**config.mk**
```make
export PLATFORM = ihp-sg13g2
export DESIGN_NAME = truco_hand_ctrl
export DESIGN_NICKNAME = d
export VERILOG_FILES = /design/src/rtl/truco_pkg.sv /design/src/rtl/truco_hand_judge.sv /design/src/rtl/truco_hand_ctrl.sv
export SDC_FILE = /design/constraint.sdc
export NUM_CORES = 1
export LEC_CHECK = 0
export BUFFER_PORTS_ARGS = -buffer_cell sg13g2_buf_2
export CAP_MARGIN = 10
export CORE_MARGIN = 20
export CORE_UTILIZATION = 55
export DETAILED_ROUTE_END_ITERATION = 12
export GPL_TIMING_DRIVEN = 0
export PLACE_DENSITY = 0.78
export SYNTH_ARGS = -nofsm -noshare
export SYNTH_HDL_FRONTEND = slang
export SYNTH_SLANG_ARGS = --single-unit
```
**constraint.sdc**
```tcl
create_clock -name clk -period 2.89 [get_ports clk]
set_clock_uncertainty 0.1 [all_clocks]
set_input_delay 0.1445 -clock clk [delete_from_list [all_inputs] [get_ports clk]]
set_output_delay 0.1445 -clock clk [all_outputs]
set_load 0.01 [all_outputs]
```
**src/rtl/truco_pkg.sv**
```systemverilog
// -----------------------------------------------------------------------------
// truco_pkg
// Shared definitions for the Truco hand controller:
//   - state_t    : controller state encoding
//   - team codes : T1, T2, TIE, NONE as carried on trick/bet/winner buses
//   - bet ladder : the stake values 1 -> 3 -> 6 -> 9 -> 12
//   - next_bet() : next rung of the ladder (12 stays at 12)
//   - valid_team(): true for a single-team code (T1 or T2)
// -----------------------------------------------------------------------------
package truco_pkg;

  typedef enum logic [1:0] {
    ST_TRICK     = 2'd0,
    ST_BET_PEND  = 2'd1,
    ST_AWARD     = 2'd2,
    ST_GAME_OVER = 2'd3
  } state_t;

  localparam logic [1:0] NONE = 2'b00;
  localparam logic [1:0] T1   = 2'b01;
  localparam logic [1:0] T2   = 2'b10;
  localparam logic [1:0] TIE  = 2'b11;

  localparam logic [3:0] BET_1  = 4'd1;
  localparam logic [3:0] BET_3  = 4'd3;
  localparam logic [3:0] BET_6  = 4'd6;
  localparam logic [3:0] BET_9  = 4'd9;
  localparam logic [3:0] BET_12 = 4'd12;

  // Next stake on the truco ladder; the top rung (and any off-ladder value) holds.
  function automatic logic [3:0] next_bet(input logic [3:0] value);
    logic [3:0] nxt;
    case (value)
      BET_1:   nxt = BET_3;
      BET_3:   nxt = BET_6;
      BET_6:   nxt = BET_9;
      BET_9:   nxt = BET_12;
      default: nxt = value;
    endcase
    return nxt;
  endfunction

  // A requester code is usable only if it names exactly one team.
  function automatic logic valid_team(input logic [1:0] team);
    return (team == T1) || (team == T2);
  endfunction

endpackage

```
**src/rtl/truco_hand_judge.sv**
```systemverilog
// -----------------------------------------------------------------------------
// truco_hand_judge
// Combinational hand judge. Given the trick results recorded so far (including
// the trick being played now) and the index of that trick, reports whether the
// hand is resolved and, if so, who won it.
// Ports:
//   res       in  3 x 2  trick results, res[i] for trick i (T1/T2/TIE)
//   trick_idx in  2      index of the trick just played (0..2)
//   decided   out 1      hand is resolved by this trick
//   winner    out 2      T1, T2, or NONE for a fully tied (void) hand
// -----------------------------------------------------------------------------
module truco_hand_judge
  import truco_pkg::*;
(
  input  logic [1:0] res [3],
  input  logic [1:0] trick_idx,
  output logic       decided,
  output logic [1:0] winner
);

  // Resolve the hand from the tricks played up to and including trick_idx.
  always_comb begin
    decided = 1'b0;
    winner  = NONE;
    case (trick_idx)
      2'd0: begin
        // A single trick never settles a hand.
        decided = 1'b0;
        winner  = NONE;
      end
      2'd1: begin
        if ((res[0] == TIE) && (res[1] == TIE)) begin
          decided = 1'b0;
          winner  = NONE;
        end else if (res[0] == TIE) begin
          // Tied first trick: the first decisive trick takes the hand.
          decided = 1'b1;
          winner  = res[1];
        end else if ((res[1] == TIE) || (res[1] == res[0])) begin
          // Two wins, or trick0 winner protected by a later tie.
          decided = 1'b1;
          winner  = res[0];
        end else begin
          // 1-1 split: play the third trick.
          decided = 1'b0;
          winner  = NONE;
        end
      end
      2'd2: begin
        // Only a 1-1 split or a double tie reaches the third trick.
        decided = 1'b1;
        if (res[2] != TIE) begin
          winner = res[2];
        end else if (res[0] != TIE) begin
          winner = res[0];
        end else begin
          winner = NONE;
        end
      end
      default: begin
        decided = 1'b0;
        winner  = NONE;
      end
    endcase
  end

endmodule

```
**src/rtl/truco_hand_ctrl.sv**
```systemverilog
// -----------------------------------------------------------------------------
// truco_hand_ctrl
// Sequences a Truco game: records trick results, resolves each hand through
// truco_hand_judge, runs the truco raise handshake on the 1-3-6-9-12 ladder and
// accumulates both team scores, saturating at WIN_SCORE.
// Ports:
//   clk, clr         clock (rising edge) and synchronous active-high reset
//   trick_valid/trick_winner  trick result pulse (01/10/11; 00 ignored)
//   bet_req/bet_team raise request pulse and requesting team
//   bet_accept/bet_fold       opponent answer to the pending raise
//   new_game         leave GAME_OVER with zeroed scores
//   score1/score2    team scores
//   hand_value       points at stake in the current hand
//   trick_idx        trick currently being played (0..2)
//   bet_pending      a raise awaits an answer
//   hand_done        one-cycle pulse after a hand's score update
//   hand_winner      winner of that hand (00 = void), valid with hand_done
//   game_over/game_winner     final result once a score reaches WIN_SCORE
// All outputs come straight from registers.
// -----------------------------------------------------------------------------
module truco_hand_ctrl
  import truco_pkg::*;
#(
  parameter int WIN_SCORE = 12,
  parameter int SCORE_W   = 5
)(
  input  logic               clk,
  input  logic               clr,
  input  logic               trick_valid,
  input  logic [1:0]         trick_winner,
  input  logic               bet_req,
  input  logic [1:0]         bet_team,
  input  logic               bet_accept,
  input  logic               bet_fold,
  input  logic               new_game,
  output logic [SCORE_W-1:0] score1,
  output logic [SCORE_W-1:0] score2,
  output logic [3:0]         hand_value,
  output logic [1:0]         trick_idx,
  output logic               bet_pending,
  output logic               hand_done,
  output logic [1:0]         hand_winner,
  output logic               game_over,
  output logic [1:0]         game_winner
);

  // One extra bit so score + stake cannot wrap before saturation.
  localparam int                SUM_W   = SCORE_W + 1;
  localparam logic [SUM_W-1:0]  WIN_EXT = SUM_W'(WIN_SCORE);

  state_t             state_r, state_nxt_s;
  logic [SCORE_W-1:0] score1_r, score1_nxt_s;
  logic [SCORE_W-1:0] score2_r, score2_nxt_s;
  logic [3:0]         hand_value_r, hand_value_nxt_s;
  logic [1:0]         trick_idx_r, trick_idx_nxt_s;
  logic [1:0]         res_r [3];
  logic [1:0]         res_nxt_s [3];
  logic [1:0]         res_new_s [3];
  logic [1:0]         last_raiser_r, last_raiser_nxt_s;
  logic [1:0]         requester_r, requester_nxt_s;
  logic [1:0]         award_team_r, award_team_nxt_s;
  logic               bet_pending_r, bet_pending_nxt_s;
  logic               hand_done_r, hand_done_nxt_s;
  logic [1:0]         hand_winner_r, hand_winner_nxt_s;
  logic               game_over_r, game_over_nxt_s;
  logic [1:0]         game_winner_r, game_winner_nxt_s;

  logic               judge_decided_s;
  logic [1:0]         judge_winner_s;
  logic [SUM_W-1:0]   sum1_s, sum2_s, sat1_s, sat2_s;
  logic               bet_ok_s;

  // A raise is legal below the top rung, from a real team, and not twice in a row by the same team.
  assign bet_ok_s = (hand_value_r < BET_12) && valid_team(bet_team) && (bet_team != last_raiser_r);

  // Trick results as they would be with the incoming trick written at trick_idx.
  always_comb begin
    for (int i = 0; i < 3; i++) begin
      if (trick_idx_r == 2'(i)) begin
        res_new_s[i] = trick_winner;
      end else begin
        res_new_s[i] = res_r[i];
      end
    end
  end

  truco_hand_judge u_judge (
    .res       (res_new_s),
    .trick_idx (trick_idx_r),
    .decided   (judge_decided_s),
    .winner    (judge_winner_s)
  );

  // Candidate scores after adding the stake, clamped at WIN_SCORE.
  always_comb begin
    sum1_s = SUM_W'(score1_r) + SUM_W'(hand_value_r);
    sum2_s = SUM_W'(score2_r) + SUM_W'(hand_value_r);
    if (sum1_s >= WIN_EXT) begin
      sat1_s = WIN_EXT;
    end else begin
      sat1_s = sum1_s;
    end
    if (sum2_s >= WIN_EXT) begin
      sat2_s = WIN_EXT;
    end else begin
      sat2_s = sum2_s;
    end
  end

  // Next-state and next-register logic for the game sequencer.
  always_comb begin
    state_nxt_s       = state_r;
    score1_nxt_s      = score1_r;
    score2_nxt_s      = score2_r;
    hand_value_nxt_s  = hand_value_r;
    trick_idx_nxt_s   = trick_idx_r;
    res_nxt_s         = res_r;
    last_raiser_nxt_s = last_raiser_r;
    requester_nxt_s   = requester_r;
    award_team_nxt_s  = award_team_r;
    bet_pending_nxt_s = bet_pending_r;
    hand_done_nxt_s   = 1'b0;
    hand_winner_nxt_s = NONE;
    game_over_nxt_s   = game_over_r;
    game_winner_nxt_s = game_winner_r;

    case (state_r)
      ST_TRICK: begin
        if (trick_valid) begin
          // A trick pulse always takes precedence over a raise in the same cycle.
          if (trick_winner != NONE) begin
            res_nxt_s = res_new_s;
            if (judge_decided_s) begin
              award_team_nxt_s = judge_winner_s;
              state_nxt_s      = ST_AWARD;
            end else begin
              trick_idx_nxt_s = trick_idx_r + 2'd1;
            end
          end else begin
            res_nxt_s = res_r;
          end
        end else if (bet_req && bet_ok_s) begin
          requester_nxt_s   = bet_team;
          bet_pending_nxt_s = 1'b1;
          state_nxt_s       = ST_BET_PEND;
        end else begin
          state_nxt_s = ST_TRICK;
        end
      end

      ST_BET_PEND: begin
        if (bet_fold) begin
          // Running from a raise concedes the hand at the stake before the raise.
          award_team_nxt_s  = requester_r;
          bet_pending_nxt_s = 1'b0;
          state_nxt_s       = ST_AWARD;
        end else if (bet_accept) begin
          hand_value_nxt_s  = next_bet(hand_value_r);
          last_raiser_nxt_s = requester_r;
          bet_pending_nxt_s = 1'b0;
          state_nxt_s       = ST_TRICK;
        end else begin
          state_nxt_s = ST_BET_PEND;
        end
      end

      ST_AWARD: begin
        if (award_team_r == T1) begin
          score1_nxt_s = SCORE_W'(sat1_s);
        end else if (award_team_r == T2) begin
          score2_nxt_s = SCORE_W'(sat2_s);
        end else begin
          score1_nxt_s = score1_r;
        end
        hand_done_nxt_s   = 1'b1;
        hand_winner_nxt_s = award_team_r;
        hand_value_nxt_s  = BET_1;
        trick_idx_nxt_s   = 2'd0;
        for (int i = 0; i < 3; i++) begin
          res_nxt_s[i] = NONE;
        end
        last_raiser_nxt_s = NONE;
        requester_nxt_s   = NONE;
        award_team_nxt_s  = NONE;
        if ((award_team_r == T1) && (sum1_s >= WIN_EXT)) begin
          game_over_nxt_s   = 1'b1;
          game_winner_nxt_s = T1;
          state_nxt_s       = ST_GAME_OVER;
        end else if ((award_team_r == T2) && (sum2_s >= WIN_EXT)) begin
          game_over_nxt_s   = 1'b1;
          game_winner_nxt_s = T2;
          state_nxt_s       = ST_GAME_OVER;
        end else begin
          state_nxt_s = ST_TRICK;
        end
      end

      ST_GAME_OVER: begin
        if (new_game) begin
          score1_nxt_s      = '0;
          score2_nxt_s      = '0;
          game_over_nxt_s   = 1'b0;
          game_winner_nxt_s = NONE;
          state_nxt_s       = ST_TRICK;
        end else begin
          state_nxt_s = ST_GAME_OVER;
        end
      end

      default: begin
        state_nxt_s = ST_TRICK;
      end
    endcase
  end

  // State and datapath registers with synchronous clear.
  always_ff @(posedge clk) begin
    if (clr) begin
      state_r       <= ST_TRICK;
      score1_r      <= '0;
      score2_r      <= '0;
      hand_value_r  <= BET_1;
      trick_idx_r   <= 2'd0;
      for (int i = 0; i < 3; i++) begin
        res_r[i] <= NONE;
      end
      last_raiser_r <= NONE;
      requester_r   <= NONE;
      award_team_r  <= NONE;
      bet_pending_r <= 1'b0;
      hand_done_r   <= 1'b0;
      hand_winner_r <= NONE;
      game_over_r   <= 1'b0;
      game_winner_r <= NONE;
    end else begin
      state_r       <= state_nxt_s;
      score1_r      <= score1_nxt_s;
      score2_r      <= score2_nxt_s;
      hand_value_r  <= hand_value_nxt_s;
      trick_idx_r   <= trick_idx_nxt_s;
      res_r         <= res_nxt_s;
      last_raiser_r <= last_raiser_nxt_s;
      requester_r   <= requester_nxt_s;
      award_team_r  <= award_team_nxt_s;
      bet_pending_r <= bet_pending_nxt_s;
      hand_done_r   <= hand_done_nxt_s;
      hand_winner_r <= hand_winner_nxt_s;
      game_over_r   <= game_over_nxt_s;
      game_winner_r <= game_winner_nxt_s;
    end
  end

  assign score1      = score1_r;
  assign score2      = score2_r;
  assign hand_value  = hand_value_r;
  assign trick_idx   = trick_idx_r;
  assign bet_pending = bet_pending_r;
  assign hand_done   = hand_done_r;
  assign hand_winner = hand_winner_r;
  assign game_over   = game_over_r;
  assign game_winner = game_winner_r;

endmodule

```
# --- Yosys cells after proc, flatten, opt, wreduce, memory -nomap -nowiden ---
# Cells that the tools add are included.
totals:
  word_cells: 155
  romBits: 0
  memories: 0
  ramBits: 0
  latchBits: 0
  output_inout_bits: 23
  reg_bits: 37
  in_bits: 11
op_classes:
  div_mod_pow: 0
  multipliers: 0
  add_sub_neg: 3
  n_lt_le_gt_ge: 3
  bitwise: 1
  muxes: 67
  eq_ne: 37
  n_reduce_logical: 28
  shifts: 0
ops:
  columns: ["op", "count"]
  rows:
  - ["$mux 2", 29]
  - ["$mux 5", 6]
  - ["$ne 2x2->1 const B", 15]
  - ["$pmux 2 s2", 5]
  - ["$pmux 5 s2", 2]
  - ["$pmux 4 s4", 1]
  - ["$reduce_and 4->1", 4]
  - ["$reduce_and 3->1", 5]
  - ["$eq 2x2->1 const B", 7]
  - ["$mux 1", 13]
  - ["$add 5x4->6", 2]
  - ["$ge 6x4->1 const B", 2]
  - ["$mux 6", 2]
  - ["$ne 3x3->1 const B", 4]
  - ["$pmux 6 s2", 1]
  - ["$reduce_bool 2->1", 5]
  - ["$eq 2x1->1 const B", 4]
  - ["$mux 4", 2]
  - ["$pmux 2 s4", 1]
  - ["$pmux 4 s2", 1]
  - ["$logic_and 1x1->1", 6]
  - ["$pmux 1 s2", 3]
  - ["$pmux 2 s3", 1]
  - ["$ne 5x5->1 const B", 1]
  - ["15 further kinds", 17]

# --- Longest topological paths before layout ---
logic_depth:
  ltp_word: 12
  mapped_depth: 7
  ltp_nobuf: 6

# --- Hierarchy ---
# A second synthesis with hierarchy kept.
hier_totals:
  hier_cells: 287
  area_unflattened_um2: 4236.1
by_module_without_submodules:
  columns: ["mod", "area_per_inst_um2", "seq_area_each_um2", "instances", "cells_each"]
  rows:
  - ["truco_hand_ctrl", 4007.6, 1714.6, 1, 265]
  - ["truco_hand_judge", 228.6, 0.0, 1, 22]

# --- Worst setup path after synthesis ---
# No wires, ideal clock.
synth_timing:
  path_kind: "register to register"
  start: "reg hand_value_r[0] (netlist: hand_value[0])"
  end: "reg state_r[0]"
  path_slack_ns: 1.592
  synth_period_minus_slack_ns: 1.298
  required_ns: 2.652
  arrival_time_ns: 1.060
  stages_incl_launch_ff: 8
  setup_ns: 0.138
  n_path_buf: 1
  path_cell_list: "dfrbpq_1 -> buf_8 -> a21oi_2 -> o21ai_1 -> o21ai_1 -> nor4_2 -> nor2_2 -> a221oi_1"
synth_via:
  elab_chain_cells: 7
  word_cells_on_any_way: 15
  cone_classes: "add/sub: 2; order compare: 3; mux: 5; reduce/logical: 5"
synth_rtl:
  columns: ["element", "line", "rtl"]
  rows:
  - ["from (decl)", "truco_hand_ctrl.sv:54", "logic [3:0] hand_value_r, hand_value_nxt_s;"]
  - ["from (signal assigned)", "truco_hand_ctrl.sv:239", "hand_value_r <= hand_value_nxt_s;"]
  - ["branches (longest 6 deep; another with $add 5x4->6)", null, null]
  - ["$pmux 2 s4 *", "truco_hand_ctrl.sv:127", "case (state_r)"]
  - ["to (signal assigned)", "truco_hand_ctrl.sv:236", "state_r <= state_nxt_s;"]
  - ["to (decl)", "truco_hand_ctrl.sv:51", "state_t state_r, state_nxt_s;"]
# Mark *: on every way between the ends.
# A chain may end at the register's enable or synchronous reset.

# --- Final worst setup path ---
# Same ends and word-level chain as after synthesis.

==> metrics.txt <==
# TYPE chip_impl_metric gauge
chip_impl_metric{name="peakVddDrop",unit="mV"} 1.88
chip_impl_metric{name="cts_resized",unit=""} 0
chip_impl_metric{name="fin_worst_hold_slack",unit="ns"} 0.0271
chip_impl_metric{name="first_iter_violations",unit=""} 128
chip_impl_metric{name="slew_viols_final",unit=""} 0
chip_impl_metric{name="power_density",unit="nW/µm²"} 209
chip_impl_metric{name="drv_fanout",unit=""} 0
chip_impl_info{name="worst_setup_path_end_kind",value="register"} 1
chip_impl_metric{name="post-route-cell-area",unit="µm²"} 4710
chip_impl_metric{name="core_region_area",unit="µm²"} 6710
chip_impl_metric{name="placed_cells_incl_taps",unit=""} 358
chip_impl_metric{name="globalplace.congestion",unit=""} 0.510
chip_impl_metric{name="vias",unit=""} 2186
chip_impl_info{name="path_cells",value="buf_8, buf_1, a21oi_2, o21ai_1, o21ai_1, nor4_2, nor2_2, a221oi_1"} 1
chip_impl_metric{name="r2r_cells",unit=""} 8
chip_impl_metric{name="layout.nets",unit=""} 380
chip_impl_info{name="outcome",value="complete, no violations"} 1
chip_impl_metric{name="worstPathMaxFanout",unit=""} 8
chip_impl_metric{name="floorplan.die_area",unit="µm²"} 15600
chip_impl_info{name="min_to",value="requester_r[1]"} 1
chip_impl_info{name="ys_top_cells_by_area",value="sg13g2_dfrbpq_1 (41%), sg13g2_nor2_1 (6.4%), sg13g2_a21oi_1 (5.7%), sg13g2_o21ai_1 (5.7%), sg13g2_nand2_1 (4.0%)"} 1
chip_impl_metric{name="final_cell_count_without_fillers",unit=""} 374
chip_impl_metric{name="antenna_violations_before_repair",unit=""} 0
chip_impl_info{name="crit_top_cell",value="sg13g2_o21ai_1"} 1
chip_impl_metric{name="register_to_register_setup_slack",unit="ns"} 1.15
chip_impl_metric{name="placed_cell_area",unit="µm²"} 4540
chip_impl_metric{name="worst-endpoint-required",unit="ns"} 2.86
chip_impl_metric{name="cts_max_level",unit=""} 3
chip_impl_metric{name="synth-warning-count",unit=""} 1
chip_impl_metric{name="port-buffer-count",unit=""} 30
chip_impl_metric{name="layout_min_cycle_time",unit="ns"} 1.74
chip_impl_info{name="slowest_stage",value="sg13g2_o21ai_1"} 1
chip_impl_metric{name="hpwlAfterDp",unit="mm"} 6.13
chip_impl_info{name="synthTopCellsByCount",value="sg13g2_nor2_1 (35), sg13g2_dfrbpq_1 (33), sg13g2_a21oi_1 (25), sg13g2_o21ai_1 (25), sg13g2_inv_1 (23)"} 1
chip_impl_metric{name="grt_max_degree",unit=""} 9
chip_impl_metric{name="avgViaCountPerCell",unit=""} 5.84
chip_impl_metric{name="number_of_rows_created_at_floorplan",unit=""} 21
chip_impl_metric{name="timing.critical_path.arrival",unit="ns"} 1.71
chip_impl_info{name="hp-class",value="primary input to register"} 1
chip_impl_metric{name="static_leakage",unit="nW"} 143
chip_impl_info{name="r2r-end",value="state_r[0]"} 1
chip_impl_metric{name="die_h",unit="µm"} 125
chip_impl_metric{name="floorplan.initialDensity",unit="%"} 59.1
chip_impl_metric{name="post_synth.cell_area_avg",unit="µm²"} 13.9
chip_impl_metric{name="cts.reportedPaths.clkPinSlew",unit="ns"} 0.04
chip_impl_metric{name="tightest_slew",unit="ns"} 0.309
chip_impl_metric{name="clock-sinks",unit=""} 33
chip_impl_metric{name="slew-limit-headroom",unit="%"} 87.7
chip_impl_metric{name="timing.critical_path.slowest_cell_delay",unit="ns"} 0.27
chip_impl_metric{name="clk-insertion-delay-late",unit="ns"} 0.22
chip_impl_metric{name="post-route-period-util",unit="%"} 60.2
chip_impl_metric{name="hold_violations",unit=""} 0
chip_impl_info{name="timing_worst_setup_path_type",value="register to register"} 1
chip_impl_metric{name="drive_above_1_share",unit="%"} 13.6
chip_impl_metric{name="first_global_vias",unit=""} 2160
chip_impl_info{name="postSynth.topFlopCell",value="sg13g2_dfrbpq_1"} 1
chip_impl_info{name="timing.hold.worst.start",value="bet_team[1]"} 1
chip_impl_info{name="post-synth-top-area-cell",value="sg13g2_dfrbpq_1"} 1
chip_impl_metric{name="setup_viol_count_final",unit=""} 0
chip_impl_metric{name="detail_route.wl_per_cell",unit="µm"} 20.9
chip_impl_metric{name="wire_length_of_the_first_global_routing_pass",unit="mm"} 12.6
chip_impl_metric{name="maxClockFrequency",unit="GHz"} 0.574
chip_impl_metric{name="yosysSeqAreaShare",unit="%"} 40.8
chip_impl_metric{name="remaining_drc_errors",unit=""} 0
chip_impl_metric{name="dr.pass1.iters",unit=""} 4
chip_impl_metric{name="die_x",unit="µm"} 125
chip_impl_info{name="tritoncts",value="done"} 1
chip_impl_metric{name="synth.lib_cells_used.distinct",unit=""} 32
chip_impl_metric{name="total_track_usage",unit="%"} 7.10
chip_impl_metric{name="wl",unit="mm"} 7.82
chip_impl_info{name="yosys.cell_count.top_type",value="sg13g2_nor2_1"} 1
chip_impl_metric{name="numCtsBuffers",unit=""} 9
chip_impl_info{name="setup_repair_after_global_routing_missed_its_margin",value="false"} 1
chip_impl_metric{name="cts_max_path_buffers",unit=""} 2
chip_impl_metric{name="worstHoldPathCells",unit=""} 3
chip_impl_info{name="cts_root_buffer",value="sg13g2_buf_4"} 1
chip_impl_metric{name="cts.repair_timing.setup_buffer_count",unit=""} 0
chip_impl_metric{name="design.portCount",unit=""} 34
chip_impl_metric{name="grt_overflow_total",unit=""} 0
chip_impl_metric{name="cap_violations",unit=""} 0
chip_impl_metric{name="area_growth_syn_to_layout",unit="%"} 18.8
chip_impl_metric{name="antenna_left",unit=""} 0
chip_impl_metric{name="post_cts_hold_buffer_count",unit=""} 0
chip_impl_metric{name="synthDominantCellAreaShare",unit="%"} 40.8
chip_impl_metric{name="diodes",unit=""} 0
chip_impl_metric{name="count_of_inserted_tapcells",unit=""} 0
chip_impl_info{name="critical_path.reg2reg.startpoint",value="hand_value[0]"} 1
chip_impl_metric{name="ys_seq_elements",unit=""} 33
chip_impl_metric{name="setup_total_negative_slack",unit="ns"} 0
chip_impl_metric{name="synthesis.area",unit="µm²"} 3960
chip_impl_metric{name="synthCells",unit=""} 286
chip_impl_info{name="start_kind",value="register"} 1
worst max-delay path: cells and delay by family (launching register included):
kind	cells	cell delay, ns
AO/OA/AOI/OAI	4	0.69
buffers and inverters	2	0.25
AND/OR/NAND/NOR	2	0.35
flip-flops	1	0.20
metrics by stage:
| step | total power, W | util [%] | setup slack [ns] |
|---|---|---|---|
| 4_1_cts | 0.000988 | 70.2 | 1.13 |
| 6_report | 0.000986 | 70.2 | 1.15 |
| 3_5_place_dp | 0.000748 | 67.7 | 1.15 |
| 5_1_grt | 0.00102 | 70.2 | 0.981 |
| 3_3_place_gp | 0.000745 | 66.7 | 1.37 |
| 2_1_floorplan | 0.000718 | - | 1.59 |
kinds of logic after synthesis:
| group | share of synthesized area (%) |
|---|---|
| DFF | 40.8 |
| other | 0.366 |
| buffers and inverters | 6.82 |
| xor gates and xnor gates | 2.20 |
| and+or+nand+nor | 27.7 |
| AOI/OAI and AO/OA | 22.2 |
final cells by class:
type                            instances  area, µm²
Multi-Input combinational cell        214       2060
Fill cell                             355       2000
Sequential cell                        33       1620
Timing Repair Buffer                   39        337
Tie cell                               35        254
Buffer                                 14        145
Clock buffer                            9        131
Inverter                               23        125
Clock inverter                          7       38.1
registers in the layout (all words and copies together), names as in the netlist:
| register | count |
|---|---|
| award_team_r | 2 |
| bet_pending | 1 |
| game_over | 1 |
| game_winner | 2 |
| hand_done | 1 |
| hand_value | 4 |
| hand_winner | 2 |
| last_raiser_r | 2 |
| requester_r | 2 |
| res_r | 4 |
| score1 | 4 |
| score2 | 4 |
| state_r | 2 |
| trick_idx | 2 |
worst max path at each step:
stage                            end           from  slack [ns]
final                     state_r[0]  hand_value[0]        1.15
after global routing      state_r[0]  hand_value[0]        0.98
after CTS                 state_r[0]  hand_value[0]        1.13
after detailed placement  state_r[0]  hand_value[0]        1.15
after global placement    state_r[0]  hand_value[0]        1.37
after floorplan           state_r[0]  hand_value[0]        1.59
routing by layer:
metal / part of all wire [%] / wire [µm] / track usage, % / up-vias
Metal1: - / - / - / 1155
Metal2: 52 / 4080 / 18.2 / 984
Metal3: 44 / 3440 / 11.1 / 45
Metal4: 3.5 / 271 / 0 / 2
Metal5: 0.18 / 14 / 0 / -
power breakdown:
| group | internal (W) | switching [W] |
|---|---|---|
| Combinational | 0.0000391 | 0.0000636 |
| Clock | 0.000121 | 0.000122 |
| Sequential | 0.000633 | 0.00000781 |
| Total | 0.000793 | 0.000193 |
layout by cell type, fill, tap and decap left out, types with 8 or more instances in the layout:
master and n:
sg13g2_a21oi_1 25, sg13g2_tiehi 33, sg13g2_buf_4 10, sg13g2_nand2b_1 9, sg13g2_nand2_1 22, sg13g2_a221oi_1 9, sg13g2_nor3_1 8, sg13g2_inv_1 30
sg13g2_nor2_1 35, sg13g2_buf_1 18, sg13g2_a22oi_1 14, sg13g2_or2_1 9, sg13g2_a21o_1 10, sg13g2_nor2b_1 10, sg13g2_o21ai_1 25, sg13g2_buf_2 32
sg13g2_dfrbpq_1 33
(Power assumes the default switching activity.)
